File: src/rtl/demon_baby_pkg.sv
// Shared types and constants for the demon-baby tile: arbiter state encoding,
// output bus width and the blank payload shown when no requester owns uo_out.
package demon_baby_pkg;
  localparam int IO_WIDTH = 8;
  localparam logic [IO_WIDTH-1:0] BLANK = 8'h00;

  typedef enum logic [1:0] {
    ST_IDLE  = 2'd0,
    ST_GRANT = 2'd1,
    ST_GAP   = 2'd2
  } arb_state_e;
endpackage

File: src/rtl/demon_baby_prescaler.sv
// Free-running divider: emits a registered one-cycle tick after every MAX_COUNT
// clocks. Held cleared while ena is low. Also used by the pet timers.
module demon_baby_prescaler #(
  parameter int MAX_COUNT = 10_000_000
) (
  input  logic clk,
  input  logic rst_n,
  input  logic ena,
  output logic tick
);
  localparam int CW = $clog2(MAX_COUNT);
  localparam logic [CW-1:0] LAST = CW'(MAX_COUNT - 1);

  logic [CW-1:0] cnt_q, cnt_d;
  logic          tick_q;

  always_comb cnt_d = (cnt_q == LAST) ? '0 : cnt_q + CW'(1);

  always_ff @(posedge clk or negedge rst_n) begin
    if (!rst_n) begin
      cnt_q  <= '0;
      tick_q <= 1'b0;
    end else if (!ena) begin
      cnt_q  <= '0;
      tick_q <= 1'b0;
    end else begin
      cnt_q  <= cnt_d;
      tick_q <= (cnt_q == LAST);
    end
  end

  assign tick = tick_q;
endmodule

File: src/rtl/demon_baby_io_arbiter.sv
// Round-robin time-slice arbiter for the tile's 8-bit output bus. Each grant
// lasts SLOT_TICKS prescaler ticks. Define DEMON_BABY_GAP_EN to blank until the next tick after each release.
module demon_baby_io_arbiter
  import demon_baby_pkg::*;
#(
  parameter int NUM_REQ    = 4,
  parameter int MAX_COUNT  = 10_000_000,
  parameter int SLOT_TICKS = 4
) (
  input  logic                        clk,
  input  logic                        rst_n,
  input  logic                        ena,
  input  logic [NUM_REQ-1:0]          req,
  input  logic [IO_WIDTH*NUM_REQ-1:0] req_data,
  output logic [NUM_REQ-1:0]          grant,
  output logic [IO_WIDTH-1:0]         out_data,
  output logic                        out_valid,
  output logic                        tick
);
  localparam int PW = (NUM_REQ > 1) ? $clog2(NUM_REQ) : 1;
  localparam int SW = $clog2(SLOT_TICKS + 1);

  arb_state_e                        state_q;
  logic [PW-1:0]                     ptr_q, win_q, win_d, ptr_d;
  logic [SW-1:0]                     slot_q, slot_d;
  logic [NUM_REQ-1:0]                grant_q;
  logic [IO_WIDTH-1:0]               data_q;
  logic                              valid_q;
  logic                              release_d;
  logic [NUM_REQ-1:0][IO_WIDTH-1:0]  req_data_v;

  assign req_data_v = req_data;

  demon_baby_prescaler #(.MAX_COUNT(MAX_COUNT)) u_presc (
    .clk   (clk),
    .rst_n (rst_n),
    .ena   (ena),
    .tick  (tick)
  );

  // Rotating priority: descending scan so the lowest offset from ptr wins.
  always_comb begin
    win_d = '0;
    for (int off = NUM_REQ - 1; off >= 0; off--) begin
      if (req[(int'(ptr_q) + off) % NUM_REQ])
        win_d = PW'((int'(ptr_q) + off) % NUM_REQ);
    end
  end

  always_comb begin
    slot_d    = slot_q + SW'(1);
    ptr_d     = (win_q == PW'(NUM_REQ - 1)) ? '0 : win_q + PW'(1);
    release_d = !req[win_q] || (tick && (slot_d == SW'(SLOT_TICKS)));
  end

  always_ff @(posedge clk or negedge rst_n) begin
    if (!rst_n) begin
      state_q <= ST_IDLE;
      ptr_q   <= '0;
      win_q   <= '0;
      slot_q  <= '0;
      grant_q <= '0;
      data_q  <= BLANK;
      valid_q <= 1'b0;
    end else if (!ena) begin
      state_q <= ST_IDLE;
      ptr_q   <= '0;
      win_q   <= '0;
      slot_q  <= '0;
      grant_q <= '0;
      data_q  <= BLANK;
      valid_q <= 1'b0;
    end else begin
      unique case (state_q)
        ST_IDLE: begin
          slot_q <= '0;
          data_q <= BLANK;
          if (|req) begin
            state_q <= ST_GRANT;
            win_q   <= win_d;
            grant_q <= NUM_REQ'(1) << win_d;
            valid_q <= 1'b1;
          end else begin
            grant_q <= '0;
            valid_q <= 1'b0;
          end
        end
        ST_GRANT: begin
          if (release_d) begin
            grant_q <= '0;
            valid_q <= 1'b0;
            data_q  <= BLANK;
            ptr_q   <= ptr_d;
`ifdef DEMON_BABY_GAP_EN
            state_q <= ST_GAP;
`else
            state_q <= ST_IDLE;
`endif
          end else begin
            data_q <= req_data_v[win_q];
            if (tick) slot_q <= slot_d;
          end
        end
`ifdef DEMON_BABY_GAP_EN
        ST_GAP: begin
          if (tick) state_q <= ST_IDLE;
        end
`endif
        default: state_q <= ST_IDLE;
      endcase
    end
  end

  assign grant     = grant_q;
  assign out_data  = data_q;
  assign out_valid = valid_q;
endmodule

File: config.mk
export PLATFORM = ihp-sg13g2
export DESIGN_NAME = demon_baby_io_arbiter
export DESIGN_NICKNAME = d
export VERILOG_FILES = /design/src/rtl/demon_baby_pkg.sv /design/src/rtl/demon_baby_prescaler.sv /design/src/rtl/demon_baby_io_arbiter.sv
export SDC_FILE = /design/constraint.sdc
export NUM_CORES = 1
export LEC_CHECK = 0
export ABC_AREA = 1
export BUFFER_PORTS_ARGS = -buffer_cell sg13g2_buf_2
export CAP_MARGIN = 10
export CORE_ASPECT_RATIO = 0.9
export CORE_UTILIZATION = 55
export DETAILED_ROUTE_END_ITERATION = 10
export PLACE_DENSITY = 0.84
export SLEW_MARGIN = 25
export SYNTH_ARGS = -nofsm -noshare
export SYNTH_HDL_FRONTEND = slang
export SYNTH_SLANG_ARGS = --single-unit
File: constraint.sdc
create_clock -name clk -period 2.2 [get_ports clk]
set_clock_uncertainty 0.15 [all_clocks]
set_input_delay 0.11 -clock clk [delete_from_list [all_inputs] [get_ports clk]]
set_output_delay 0.11 -clock clk [all_outputs]
set_load 0.03 [all_outputs]
File: ihp-sg13g2_excerpts/config.mk
# Some lines of ihp-sg13g2/config.mk
# The design's config.mk overrides what is set with ?=.
export DONT_USE_CELLS += \
sg13g2_lgcp_1 \
sg13g2_sighold \
sg13g2_slgcp_1 \
sg13g2_dfrbp_2
export MIN_ROUTING_LAYER    ?= Metal2
export MAX_ROUTING_LAYER    ?= Metal5
File: ihp-sg13g2_excerpts/tech.lef
# Some lines of ihp-sg13g2/lef/sg13g2_tech.lef
LAYER Metal1
  TYPE ROUTING ;
  DIRECTION HORIZONTAL ;
  PITCH 0.42 ;
  WIDTH 0.16 ;
END Metal1
LAYER Metal2
  TYPE ROUTING ;
  DIRECTION VERTICAL ;
  PITCH 0.48 ;
  WIDTH 0.20 ;
END Metal2
LAYER Metal3
  TYPE ROUTING ;
  DIRECTION HORIZONTAL ;
  PITCH 0.42 ;
  WIDTH 0.20 ;
END Metal3
LAYER Metal4
  TYPE ROUTING ;
  DIRECTION VERTICAL ;
  PITCH 0.48 ;
  WIDTH 0.20 ;
END Metal4
LAYER Metal5
  TYPE ROUTING ;
  DIRECTION HORIZONTAL ;
  PITCH 0.42 ;
  WIDTH 0.20 ;
END Metal5
# Some lines of ihp-sg13g2/lef/sg13g2_stdcell.lef
SITE CoreSite
  CLASS CORE ;
  SIZE 0.48 BY 3.78 ;
END CoreSite
File: ihp-sg13g2_excerpts/setRC.tcl
# Some lines of ihp-sg13g2/setRC.tcl
# kohm/um and pF/um, for estimates until the routed wires are extracted.
set_layer_rc -layer Metal2 -resistance 2.53519E-03 -capacitance 1.69121E-04
set_layer_rc -layer Metal3 -resistance 1.54329E-03 -capacitance 1.82832E-04
set_layer_rc -layer Metal4 -resistance 6.31424E-04 -capacitance 1.66454E-04
set_layer_rc -layer Metal5 -resistance 6.84051E-04 -capacitance 8.57431E-05
set_wire_rc -signal -resistance 2.07259E-03 -capacitance 1.73072E-04
set_wire_rc -clock -resistance 2.48603E-03 -capacitance 1.44812E-04
File: ihp-sg13g2_excerpts/cells.lib
/* Parts of the Liberty data used for synthesis and timing (excerpt, values as in the source). It
   holds, for a selection of cell families, the type with the most instances after synthesis of the
   first run. Some cells of the worst setup path after synthesis of the first run are included.
   Delay tables are given for some arcs of that path. Further tables are examples, with their first
   few index points only. Other cells, attributes and tables are omitted. */
/* ihp-sg13g2/lib/sg13g2_stdcell_typ_1p20V_25C.lib */
library (sg13g2_stdcell_typ_1p20V_25C) {
  delay_model : table_lookup;
  capacitive_load_unit (1,pf);
  leakage_power_unit : "1pW";
  time_unit : "1ns";
  voltage_unit : "1V";
  nom_temperature : 25;
  nom_voltage : 1.2;
  operating_conditions (sg13g2_stdcell_typ_1p20V_25C) {
    process : 1;
    temperature : 25;
    voltage : 1.2;
  }
  power_lut_template (POWER_7x7ds1) {
    variable_1 : input_transition_time;
    variable_2 : total_output_net_capacitance;
  }
  lu_table_template (TIMING_DELAY_7x7ds1) {
    variable_1 : input_net_transition;
    variable_2 : total_output_net_capacitance;
  }
  power_lut_template (passive_POWER_7x1ds1) {
    variable_1 : input_transition_time;
  }
  cell (sg13g2_a21oi_1) {
    area : 9.072;
    cell_leakage_power : 114.477;
    pin (Y) {
      direction : "output";
      function : "!((A1*A2)+B1)";
      max_capacitance : 0.3;
    }
    pin (A1) {
      direction : "input";
      capacitance : 0.00301392;
    }
    pin (A2) {
      direction : "input";
      capacitance : 0.00304949;
    }
    pin (B1) {
      direction : "input";
      capacitance : 0.00287829;
    }
  }
  cell (sg13g2_dfrbpq_1) {
    area : 48.9888;
    cell_leakage_power : 510.516;
    pin (Q) {
      direction : "output";
      function : "IQ";
      max_capacitance : 0.3;
      timing () {
        related_pin : "CLK";
        timing_sense : non_unate;
        timing_type : rising_edge;
        cell_rise (TIMING_DELAY_7x7ds1) {
          index_1 ("0.0186, 0.0966, 0.174, 0.3294, 0.6408, 1.263, 2.5074");
          index_2 ("0.001, 0.0234, 0.039, 0.0648, 0.108, 0.18, 0.3");
          values ( \
            "0.156312, 0.221556, 0.264872, 0.336742, 0.456284, 0.655461, 0.98727", \
            "0.193883, 0.259702, 0.303134, 0.374646, 0.494267, 0.693571, 1.02603", \
            "0.219552, 0.28525, 0.328671, 0.400172, 0.519756, 0.718981, 1.05283", \
            "0.258003, 0.323679, 0.367198, 0.438686, 0.558207, 0.75734, 1.0894", \
            "0.313349, 0.378983, 0.422406, 0.494019, 0.613563, 0.812697, 1.14462", \
            "0.389671, 0.455303, 0.498808, 0.570266, 0.689911, 0.889149, 1.22102", \
            "0.492522, 0.55849, 0.601935, 0.673454, 0.793027, 0.992345, 1.32417" \
          );
        }
      }
    }
    pin (CLK) {
      direction : "input";
      capacitance : 0.00276968;
      internal_power () {
        rise_power (passive_POWER_7x1ds1) {
          index_1 ("0.0186, 0.0966, 0.174");
          values ( \
            "0.0110468, 0.0106605, 0.0106869" \
          );
        }
      }
    }
    pin (D) {
      direction : "input";
      capacitance : 0.00141962;
    }
    pin (RESET_B) {
      direction : "input";
      capacitance : 0.00508666;
    }
    ff (IQ,IQN) {
      clear : "RESET_B'";
      clocked_on : "CLK";
      next_state : "D";
    }
  }
  cell (sg13g2_inv_1) {
    area : 5.4432;
    cell_leakage_power : 63.0032;
    pin (Y) {
      direction : "output";
      function : "!(A)";
      max_capacitance : 0.3;
    }
    pin (A) {
      direction : "input";
      capacitance : 0.00286745;
    }
  }
  cell (sg13g2_nand2_1) {
    area : 7.2576;
    cell_leakage_power : 81.2456;
    pin (Y) {
      direction : "output";
      function : "!(A*B)";
      max_capacitance : 0.3;
    }
    pin (A) {
      direction : "input";
      capacitance : 0.00288593;
    }
    pin (B) {
      direction : "input";
      capacitance : 0.00297812;
    }
  }
  cell (sg13g2_nand3_1) {
    area : 9.072;
    pin (Y) {
      direction : "output";
      function : "!(A*B*C)";
      max_capacitance : 0.3;
      timing () {
        related_pin : "B";
        timing_sense : negative_unate;
        timing_type : combinational;
        cell_fall (TIMING_DELAY_7x7ds1) {
          index_1 ("0.0186, 0.0966, 0.174, 0.3294, 0.6408, 1.263, 2.5074");
          index_2 ("0.001, 0.0234, 0.039, 0.0648, 0.108, 0.18, 0.3");
          values ( \
            "0.0533148, 0.188643, 0.281644, 0.435409, 0.692412, 1.12095, 1.83511", \
            "0.0793009, 0.223065, 0.316535, 0.470481, 0.727995, 1.15692, 1.87092", \
            "0.0964369, 0.254611, 0.349713, 0.504202, 0.761771, 1.19054, 1.9057", \
            "0.119542, 0.308527, 0.411013, 0.569884, 0.82877, 1.25777, 1.97299", \
            "0.151558, 0.395689, 0.514605, 0.689952, 0.960926, 1.39386, 2.10871", \
            "0.19783, 0.52577, 0.675432, 0.886294, 1.19177, 1.65365, 2.38264", \
            "0.268195, 0.709684, 0.911292, 1.18024, 1.55747, 2.09096, 2.88425" \
          );
        }
      }
    }
    pin (A) {
      direction : "input";
      capacitance : 0.00287977;
    }
    pin (B) {
      direction : "input";
      capacitance : 0.00300949;
    }
    pin (C) {
      direction : "input";
      capacitance : 0.00297917;
    }
  }
  cell (sg13g2_nor2_1) {
    area : 7.2576;
    cell_leakage_power : 82.9235;
    pin (Y) {
      direction : "output";
      function : "!(A+B)";
      max_capacitance : 0.3;
      internal_power () {
        related_pin : "B";
        rise_power (POWER_7x7ds1) {
          index_1 ("0.0186, 0.0966");
          index_2 ("0.001, 0.0234");
          values ( \
            "0.00214703, 0.00254861", \
            "0.00206685, 0.00230515" \
          );
        }
      }
    }
    pin (A) {
      direction : "input";
      capacitance : 0.00304068;
    }
    pin (B) {
      direction : "input";
      capacitance : 0.00291906;
    }
  }
  cell (sg13g2_nor3_2) {
    area : 16.3296;
    pin (Y) {
      direction : "output";
      function : "!(A+B+C)";
      max_capacitance : 0.6;
      timing () {
        related_pin : "C";
        timing_sense : negative_unate;
        timing_type : combinational;
        cell_rise (TIMING_DELAY_7x7ds1) {
          index_1 ("0.0186, 0.0966, 0.174, 0.3294, 0.6408, 1.263, 2.5074");
          index_2 ("0.001, 0.0468, 0.078, 0.1296, 0.216, 0.36, 0.6");
          values ( \
            "0.0462979, 0.253526, 0.390759, 0.617562, 0.997037, 1.62928, 2.68308", \
            "0.0695274, 0.282839, 0.420789, 0.648393, 1.02916, 1.66096, 2.71514", \
            "0.0837911, 0.313448, 0.451341, 0.678827, 1.05892, 1.69223, 2.74592", \
            "0.103388, 0.372808, 0.514885, 0.74282, 1.1224, 1.75539, 2.80949", \
            "0.131708, 0.469908, 0.631673, 0.872589, 1.25616, 1.88833, 2.94145", \
            "0.171893, 0.606864, 0.806901, 1.08925, 1.50625, 2.1514, 3.20189", \
            "0.229713, 0.794729, 1.05377, 1.40776, 1.91268, 2.63493, 3.73142" \
          );
        }
      }
    }
    pin (A) {
      direction : "input";
      capacitance : 0.00575969;
    }
    pin (B) {
      direction : "input";
      capacitance : 0.0057518;
    }
    pin (C) {
      direction : "input";
      capacitance : 0.00557185;
    }
  }
}
# The excerpt's cells in the synthesized netlist of the first run
# synth_cell_usage
lib_cell	n	area_um2
inv_1	47	255.8
dfrbpq_1	46	2253.5
nor2_1	37	268.5
nand2_1	30	217.7
a21oi_1	28	254.0
nand3_1	16	145.2
nor3_2	3	49.0
types not in the excerpt (14)	95	889.0
total	302	4332.7

# Cell delays on the worst setup path before layout of the first run
# Ideal clock, no wire load.
# synth_launch
kind	register to register
launch_clk_at_ns	0.0000
# synth_path_arcs
lib_cell	arc	edges	in_slew_ns	fanout	load_pF	cell_delay_ns	out_arrival_ns
dfrbpq_1	CLK->Q	rise->rise	0.0000	4	0.0121	0.1795	0.1795
nand3_1	B->Y	rise->fall	0.0596	3	0.0111	0.1298	0.3093
nor3_2	C->Y	fall->rise	0.1164	4	0.0118	0.1246	0.4339
nand4_1	A->Y	rise->fall	0.1221	3	0.0111	0.1752	0.6091
nor3_2	C->Y	fall->rise	0.1660	5	0.0147	0.1506	0.7597
nand4_1	A->Y	rise->fall	0.1452	5	0.0167	0.2321	0.9919
nor3_1	C->Y	fall->rise	0.2246	3	0.0089	0.1850	1.1769
nand4_1	A->Y	rise->fall	0.1747	1	0.0028	0.1184	1.2953
nand2_1	A->Y	fall->rise	0.0941	1	0.0030	0.0506	1.3459
nor2b_1	A->Y	rise->fall	0.0384	1	0.0014	0.0284	1.3742
# synth_capture
arrival_ns	1.3742
t_required_ns	1.9324
slack_ns	0.5582

==> results of run 1 <==
[layout make-up]
class / count / area (µm²)
flip-flops and latches: 46 / 2250
fillers: 324 / 2050
multi-input cells: 202 / 1770
repair buffers: 89 / 922
inverters: 47 / 256
clock buffers: 9 / 131
clock inverters: 2 / 10.9
[cells in the mapped netlist]
master,n
a21o_1,1
a21oi_1,28
a22oi_1,1
and2_1,2
and3_1,1
buf_1,7
dfrbpq_1,46
inv_1,47
nand2_1,30
nand2b_1,20
nand3_1,16
nand3b_1,2
nand4_1,4
nor2_1,37
nor2b_1,3
nor3_1,22
nor3_2,3
nor4_1,3
o21ai_1,27
xnor2_1,1
xor2_1,1
[power groups by stage]
stage	sequential (mW)	combinational [mW]	clock, mW
finish	1.22	0.348	0.336
global route	1.23	0.386	0.371
CTS	1.22	0.341	0.337
detailed placement	1.24	0.307	0
global placement	1.24	0.299	0
floorplan	1.26	0.177	0
[registers in the layout, indices dropped and copies added (netlist names)]
register / count
grant: 4
out_data: 8
out_valid: 1
ptr_q: 2
slot_q: 3
state_q: 1
u_presc.cnt_q: 24
u_presc.tick: 1
win_q: 2
[cell families after synthesis]
kind of cell,after synthesis
xor+xnor,2
buf+inv,54
flops,46
simple gates,143
compound gates,57
[metal layers]
layer,GRT usage [%],vias up
Metal1,-,1206
Metal2,21.9,1055
Metal3,11.2,72
Metal4,0,4
Metal5,0,-
[metrics by stage]
step | std cells | area [µm²] | power (mW)
2_1_floorplan | 302 | 4330 | 1.44
3_3_place_gp | 364 | 4880 | 1.54
3_5_place_dp | 364 | 4880 | 1.55
4_1_cts | 395 | 5350 | 1.90
5_1_grt | 395 | 5350 | 1.98
6_report | 395 | 5350 | 1.91
[what timing repair did]
action,CTS,global route
setup endpoints to repair,0,0
gates resized for setup,0,0
hold buffers,20,0
setup buffers,0,0
endpoints found under the hold margin,15,0
[path summary, 6_finish.rpt]
kind	from	endpoint	slack, ns
setup reg to reg	win_q[0]$_DFFE_PN0P_	out_data[6]$_DFF_PN0_	0.19
min in group asynchronous	rst_n	out_data[2]$_DFF_PN0_	0.32
hold reg to reg	slot_q[2]$_DFFE_PN0P_	slot_q[2]$_DFFE_PN0P_	0.13
setup / recovery	win_q[0]$_DFFE_PN0P_	out_data[6]$_DFF_PN0_	0.19
hold / removal	req[2]	grant[0]$_DFFE_PN0P_	0.11
max in group asynchronous	rst_n	u_presc.cnt_q[5]$_DFF_PN0_	0.90
[worst register-to-register path, stage delays in order (launching register included)]
cell and delay (ns):
dfrbpq_1 0.22, inv_1 0.16, buf_1 0.20, buf_1 0.19, a21oi_1 0.10, o21ai_1 0.05
dlygate4sd3_1 0.39, a21oi_1 0.06, dlygate4sd3_1 0.39
==> metrics.txt, run 1 <==
H-tree levels 3; Remaining Overflow, GRT 0; Avg Vias per Cell 5.92; detailed-route DRC error count 0; Mapped Avg Cell Area 14.3 µm²; Compound-Gate Fraction of Synth Area about an eighth; Peak supply drop 3.00 mV; vias in the first global route 2231; wire per inst 21.7 µm; power share of the clock group 17.6%; flops & latches, synth between 40 and 50; sequential share of the synthesized area between 50% and 60%; pre-CTS setup slack 0.309 ns; Layout Area Growth over Synthesis 23.4%; xor/xnor share of the synthesized area 0.670%; WP data arrival between 1.5 and 2 ns; max incr delay on CP between 0.3 and 0.4 ns; DR iter-0 viols 129; Netlist cell types 21; simple-gate share of the synthesized area approximately 28%; sw frac 21.5%; crit path max fanout 8; CTS Sinks 46; Slew Limit Headroom 88.8%; maxcap violations 0; # rows 21; fmax 497 MHz; Vias 2337; total global routing track utilization 7.97%; I/O pin cnt 53; antenna violations before repair 0; # Taps 0; Setup crit start kind flip-flop; Slew Limit Fails 0; switching pwr 0.411 mW; Crit path depth 8; Req. time, crit path between 2 and 2.5 ns; Leakage Power 165 nW; critical-path cell list inv_1, buf_1, buf_1, a21oi_1, o21ai_1, dlygate4sd3_1, a21oi_1, dlygate4sd3_1; top-area cell type share of the netlist area 52.0%; nets 434; pins over their fanout limit 0; worst hold slack between 0.1 and 0.15 ns; hpwl dp roughly 6.2 mm; antenna fix cells 0; Top Metal Used Metal5; RSZ-0062 raised after global routing no; worst setup slack after layout 0.189 ns; Die W 129 µm; status finished, final reports clean; Antenna Nets Post-Route 0; die footprint 0.0153 mm²; post-route clock period utilization 91.4%; Pwr Density 357 mW/mm²; Starting Density 58.6%; CP Capture Type flip-flop; CTS tree built; largest net degree at the start of global routing 9; r2r worst-path depth 8; post-route setup TNS 0 ns; CP delay by family, top buffers and inverters; Synth area leaders dfrbpq_1 52%, nor2_1 6.2%, inv_1 5.9%; Hold Vio Cnt, Final 0; worst hold path type in -> reg; slowest cell on the critical path dlygate4sd3_1; I/O Buffers 52; detailed-route wire length 8.57 mm; Core ar. 0.00739 mm²; clk buf depth 2; post-synthesis mux area share 0%; final setup fails 0; post-layout util 72.3%; CTS root buffer buf_4; first drt pass iteration count 4; Internal 1.50 mW; gpl congestion ~0.47; largest family of logic cells by synthesized area simple AND/OR/NAND/NOR gates; clock slew at reported path FFs around 0.05 ns; most used cells in the layout excluding fill and tap cells 52 x buf_2, 49 x inv_1, 46 x dfrbpq_1; Synth Warn # 1; Synth area leader dfrbpq_1; sequential power share 64.1%; Worst-Margin Slew about 0.28 ns; share of cells above drive strength 1 about 16%; first-pass GRT wire length 13.7 mm; Mapped Cells 302; most common cell after layout, fill and taps aside buf_2; Metal3 Wirelength 3.41 mm; hold path depth 5; Worst Path Class, Setup reg -> reg; worst skew pair latency 0.23 ns; combinational power share 18.2%; die height 119 µm; CP Buf/Inv Count 5; Cell Area, Synth 0.00433 mm²; DRT Metal2 WL 4.82 mm; total CTS buffers 9; Metal4 routed wirelength around 310 µm; final worst path period need between 2 and 2.5 ns; Mapped Nets 341
Power figures use the tool's default switching activity.
==> run 2: changes to the inputs <==
- CORE_MARGIN: not set -> 17
==> run 2 against run 1 <==
Compared with the run above: core utilization is the same; via count decreased by 4.6%; clock power decreased by 2%; first-iteration DRC count fell by 22%; cell count did not move; sequential share of layout area stayed put; non-clock buffer count did not move; global-route usage fell by 0.26 points; hold slack got worse by 0.10 ns; sequential cell count unchanged; die area is 1.6% lower; combinational power decreased by 1%.
==> metrics.txt, run 2 (synthesis gave the netlist of run 1 again) <==
Avg Vias per Cell 5.65; fill count 343; hpwl dp 6.26 mm; final setup fails 0; RSZ-0062 raised after global routing no; post-route clock period utilization 93.5%; total CTS buffers 9; power share of the clock group 17.3%; antenna fix cells 0; CTS Sinks 46; largest net degree at the start of global routing 9; Die W 128 µm; # rows 21; I/O Buffers 52; max FFs per register 24; Hold Vio Cnt, Final 0; switching pwr 0.399 mW; first drt pass iteration count 4; post-route setup TNS 0 ns; antenna violations before repair 0; first-pass GRT wire length 13.1 mm; slowest cell on the critical path dlygate4sd3_1; pins over their fanout limit 0; vias in the first global route approximately 2200; Peak supply drop around 3.6 mV; maxcap violations 0; die height 118 µm; Leakage Power 160 nW; CTS tree built; detailed-route DRC error count 0; Internal 1.50 mW; clk buf depth 2; total chip power 1.90 mW; combinational power share 18.1%; die footprint 0.0151 mm²; fmax roughly 490 MHz; area of the multi-input gates 0.00177 mm²; WP data arrival 2.01 ns; sw frac a little over a fifth; sequential power share 64.6%; FF/Latch Area 0.00225 mm²; H-tree levels 3; Worst-Margin Slew 0.294 ns; Slew Limit Fails 0; Pwr Density 355 mW/mm²; wire per inst roughly 21 µm; CTS root buffer buf_4; worst setup slack after layout 0.143 ns; Req. time, crit path 2.16 ns; Core ar. ~0.0074 mm²; CP Capture Type flip-flop; I/O pin cnt 53; clock slew at reported path FFs roughly 0.05 ns; Setup crit start kind flip-flop; detailed-route wire length 8.25 mm; Worst Path Class, Setup reg -> reg; status finished, final reports clean; Starting Density 58.6%; final worst path period need 2.06 ns; pre-CTS setup slack approximately 0.24 ns; max incr delay on CP about 0.40 ns; DR iter-0 viols about 100; crit path max fanout 8; Reg with most FFs u_presc.cnt_q; # Taps 0; gpl congestion 0.467; Vias 2230; most common cell after layout, fill and taps aside buf_2; total global routing track utilization 7.71%; Layout Area Growth over Synthesis 23.4%; post-layout util 72.3%; most used cells in the layout excluding fill and tap cells 53 x buf_2, 49 x inv_1, 46 x dfrbpq_1; share of cells above drive strength 1 between 10% and 20%; Slew Limit Headroom around nine tenths; worst hold path type in -> reg; worst skew pair latency ~0.22 ns; nets 434; critical-path cell list inv_1, buf_1, buf_2, buf_1, a21oi_1, o21ai_1, dlygate4sd3_1, a21oi_1, dlygate4sd3_1; Remaining Overflow, GRT 0; Antenna Nets Post-Route 0
-- run 2: cell count changes in the layout (fill, tap and decap cells not counted) --
cell	before	now
buf_1	17	16
buf_2	52	53
buf_4	9	10
dlygate4sd3_1	20	19
-- run 2: final cells by class --
| cell class | count | share of cell area [%] |
|---|---|---|
| Inverter | 47 | 4.79 |
| Clock inverter | 2 | 0.204 |
| Sequential cell | 46 | 42.2 |
| Timing Repair Buffer | 89 | 17.2 |
| Clock buffer | 9 | 2.44 |
| Multi-Input combinational cell | 202 | 33.2 |
-- run 2: timing repair --
item                       in CTS  in global routing
hold buffers                   19                  0
hold endpoints to repair       14                  0
setup buffers                   0                  1
resized for setup               0                  1
setup endpoints to repair       0                  2
-- run 2: metrics by stage --
| stage | area (µm²) | hold slack, ns | std cells |
|---|---|---|---|
| 2_1_floorplan | 4330 | 0.0459 | 302 |
| 3_3_place_gp | 4880 | 0.118 | 364 |
| 3_5_place_dp | 4880 | 0.123 | 364 |
| 4_1_cts | 5330 | 0.00131 | 394 |
| 5_1_grt | 5350 | 0.00978 | 395 |
| 6_report | 5350 | 0.0116 | 395 |
-- run 2: metal layers --
metal	GRT usage, %	share of wire [%]	vias to the layer above	wire length [µm]
Metal1	-	-	1206	-
Metal2	20.1	55	982	4550
Metal3	11.6	42	42	3450
Metal4	0	3.1	0	254
Metal5	0	0	-	0
-- run 2: final timing paths --
kind                                             from                          to  slack, ns  cells after the start
setup / recovery                 win_q[0]$_DFFE_PN0P_       out_data[6]$_DFF_PN0_       0.14                      9
hold / removal                            req_data[1]       out_data[1]$_DFF_PN0_       0.01                      4
setup reg to reg                 win_q[0]$_DFFE_PN0P_       out_data[6]$_DFF_PN0_       0.14                      9
hold reg to reg            u_presc.cnt_q[0]$_DFF_PN0_  u_presc.cnt_q[0]$_DFF_PN0_       0.14                      1
max in group asynchronous                       rst_n        grant[2]$_DFFE_PN0P_       1.07                      4
min in group asynchronous                       rst_n  u_presc.cnt_q[6]$_DFF_PN0_       0.28                      2
-- run 2: power by group through the flow --
| stage | Combinational, mW | Sequential (mW) | Clock (mW) |
|---|---|---|---|
| after CTS | 0.340 | 1.22 | 0.337 |
| final | 0.343 | 1.22 | 0.328 |
| after detailed placement | 0.308 | 1.24 | 0 |
| after global placement | 0.301 | 1.24 | 0 |
| after global routing | 0.383 | 1.23 | 0.360 |
| after floorplan | 0.177 | 1.26 | 0 |
-- run 2: worst max-delay path: cells and delay by family, from the launching register on --
family	cells	cell delay, ns
flip-flops	1	0.22
AO/OA/AOI/OAI	3	0.23
buffers and inverters	6	1.33
==> run 3: changes to the inputs <==
- GPL_TIMING_DRIVEN: not set -> 0
==> run 3 against run 2 <==
Compared with the run above: combinational power up 8.7%; sequential power about the same; worst setup slack better by 0.017 ns; maximum frequency up 0.83%.
==> metrics.txt, run 3 (synthesis gave the netlist of run 1 again) <==
Hold Vio Cnt, Final 0; most used cells in the layout excluding fill and tap cells 52 x buf_2, 49 x inv_1, 46 x dfrbpq_1; crit path max fanout 8; Req. time, crit path between 2 and 2.5 ns; Layout Area Growth over Synthesis 25.3%; post-route clock period utilization 92.7%; Slew Limit Headroom 90.3%; Slew Limit Fails 0; FF/Latch Area around 0.0023 mm²; Setup crit start kind flip-flop; I/O pin cnt 53; final worst path period need about 2 ns; hpwl dp 6.82 mm; wire per inst roughly 22 µm; DR iter-0 viols 113; I/O Buffers 52; most common cell after layout, fill and taps aside buf_2; first-pass GRT wire length 14.5 mm; worst hold path type in -> async; Die W 128 µm; # Taps 0; Avg Vias per Cell 5.77; Antenna Nets Post-Route 0; FF-to-FF setup slack about 0.16 ns; antenna fix cells 0; CP Capture Type flip-flop; CTS root buffer buf_4; WP data arrival 2.00 ns; pins over their fanout limit 0; final setup fails 0; clk buf depth 2; Core ar. ~0.0074 mm²; maxcap violations 0; largest net degree at the start of global routing 9; # rows 21; post-layout util 73.4%; post-route cell area about 0.0054 mm²; dpl cell area around 0.0049 mm²; CTS tree built; share of cells above drive strength 1 16.1%; Remaining Overflow, GRT 0; max FFs per register 24; antenna violations before repair 0; status finished, final reports clean; die footprint 0.0151 mm²; Peak supply drop about 3.6 mV; cts repair resizes 0; total CTS buffers 9; total global routing track utilization 8.65%; Reg with most FFs u_presc.cnt_q; fmax 490 MHz; detailed-route wire length 8.90 mm; vias in the first global route 2344; detailed-route DRC error count 0; nets 443; Starting Density 58.6%; CTS Sinks 46; Vias 2330; first drt pass iteration count 4; reg2reg end out_data[6]$_DFF_PN0_; RSZ-0062 raised after global routing no; post-route setup TNS 0 ns; area of the multi-input gates 0.00177 mm²; worst skew pair latency 0.23 ns; clock slew at reported path FFs 0.05 ns; die height 118 µm; reg-to-reg startpoint win_q[0]$_DFFE_PN0P_; Leakage Power around 160 nW; Worst Path Class, Setup reg -> reg; Pwr Density 355 mW/mm²; r2r worst-path depth 9; Worst-Margin Slew about 0.24 ns; H-tree levels 3; fill count 341; gpl congestion 0.465
[run 3: layout make-up]
type | count | share of cell area (%)
clock buffer | 9 | 2.41
buffer | 7 | 0.936
clock inverter | 2 | 0.201
timing repair buffer | 91 | 17.6
sequential | 46 | 41.5
inverter | 47 | 4.71
multi-input combinational | 202 | 32.7
[run 3: metal layers]
metal	up-vias	share of wire, %	global-route usage (%)	routed length (µm)
Metal5	-	0.30	0	27
Metal4	9	2.6	0.0928	235
Metal3	56	42	13.2	3740
Metal2	1034	55	22.3	4900
Metal1	1231	-	-	-
[run 3: worst max-delay path by stage]
| stage | slack, ns | end | startpoint |
|---|---|---|---|
| final | 0.16 | out_data[6]$_DFF_PN0_ | win_q[0]$_DFFE_PN0P_ |
| after global routing | 0.06 | out_data[2]$_DFF_PN0_ | win_q[0]$_DFFE_PN0P_ |
| after CTS | 0.20 | out_data[6]$_DFF_PN0_ | win_q[0]$_DFFE_PN0P_ |
| after detailed placement | 0.26 | u_presc.cnt_q[23]$_DFF_PN0_ | u_presc.cnt_q[0]$_DFF_PN0_ |
| after global placement | 0.30 | u_presc.cnt_q[23]$_DFF_PN0_ | u_presc.cnt_q[0]$_DFF_PN0_ |
| after floorplan | 0.56 | u_presc.cnt_q[23]$_DFF_PN0_ | u_presc.cnt_q[0]$_DFF_PN0_ |
[run 3: critical path: stages (launching register included)]
cell and delay (ns):
dfrbpq_1 0.19, inv_1 0.07, buf_1 0.17, buf_1 0.15, buf_1 0.20, a21oi_1 0.11
o21ai_1 0.05, dlygate4sd3_1 0.39, a21oi_1 0.05, dlygate4sd3_1 0.38
[run 3: power breakdown]
part / switching [mW] / internal [mW]
sequential: 0.0190 / 1.20
combinational: 0.222 / 0.151
clock: 0.178 / 0.153
[run 3: what timing repair did]
action / CTS / global route
hold buffers: 21 / 0
hold endpoints to repair: 14 / 0
setup endpoints to repair: 0 / 2
setup buffers: 0 / 1
[run 3: per-stage QoR]
stage	worst slack, ns	hold WS [ns]	power (mW)	cells
2_1_floorplan	0.558	0.0459	1.44	302
3_3_place_gp	0.298	0.116	1.53	354
3_5_place_dp	0.257	0.119	1.57	371
4_1_cts	0.201	0.0489	1.93	403
5_1_grt	0.0576	0.0413	2.01	404
6_report	0.160	0.0596	1.93	404
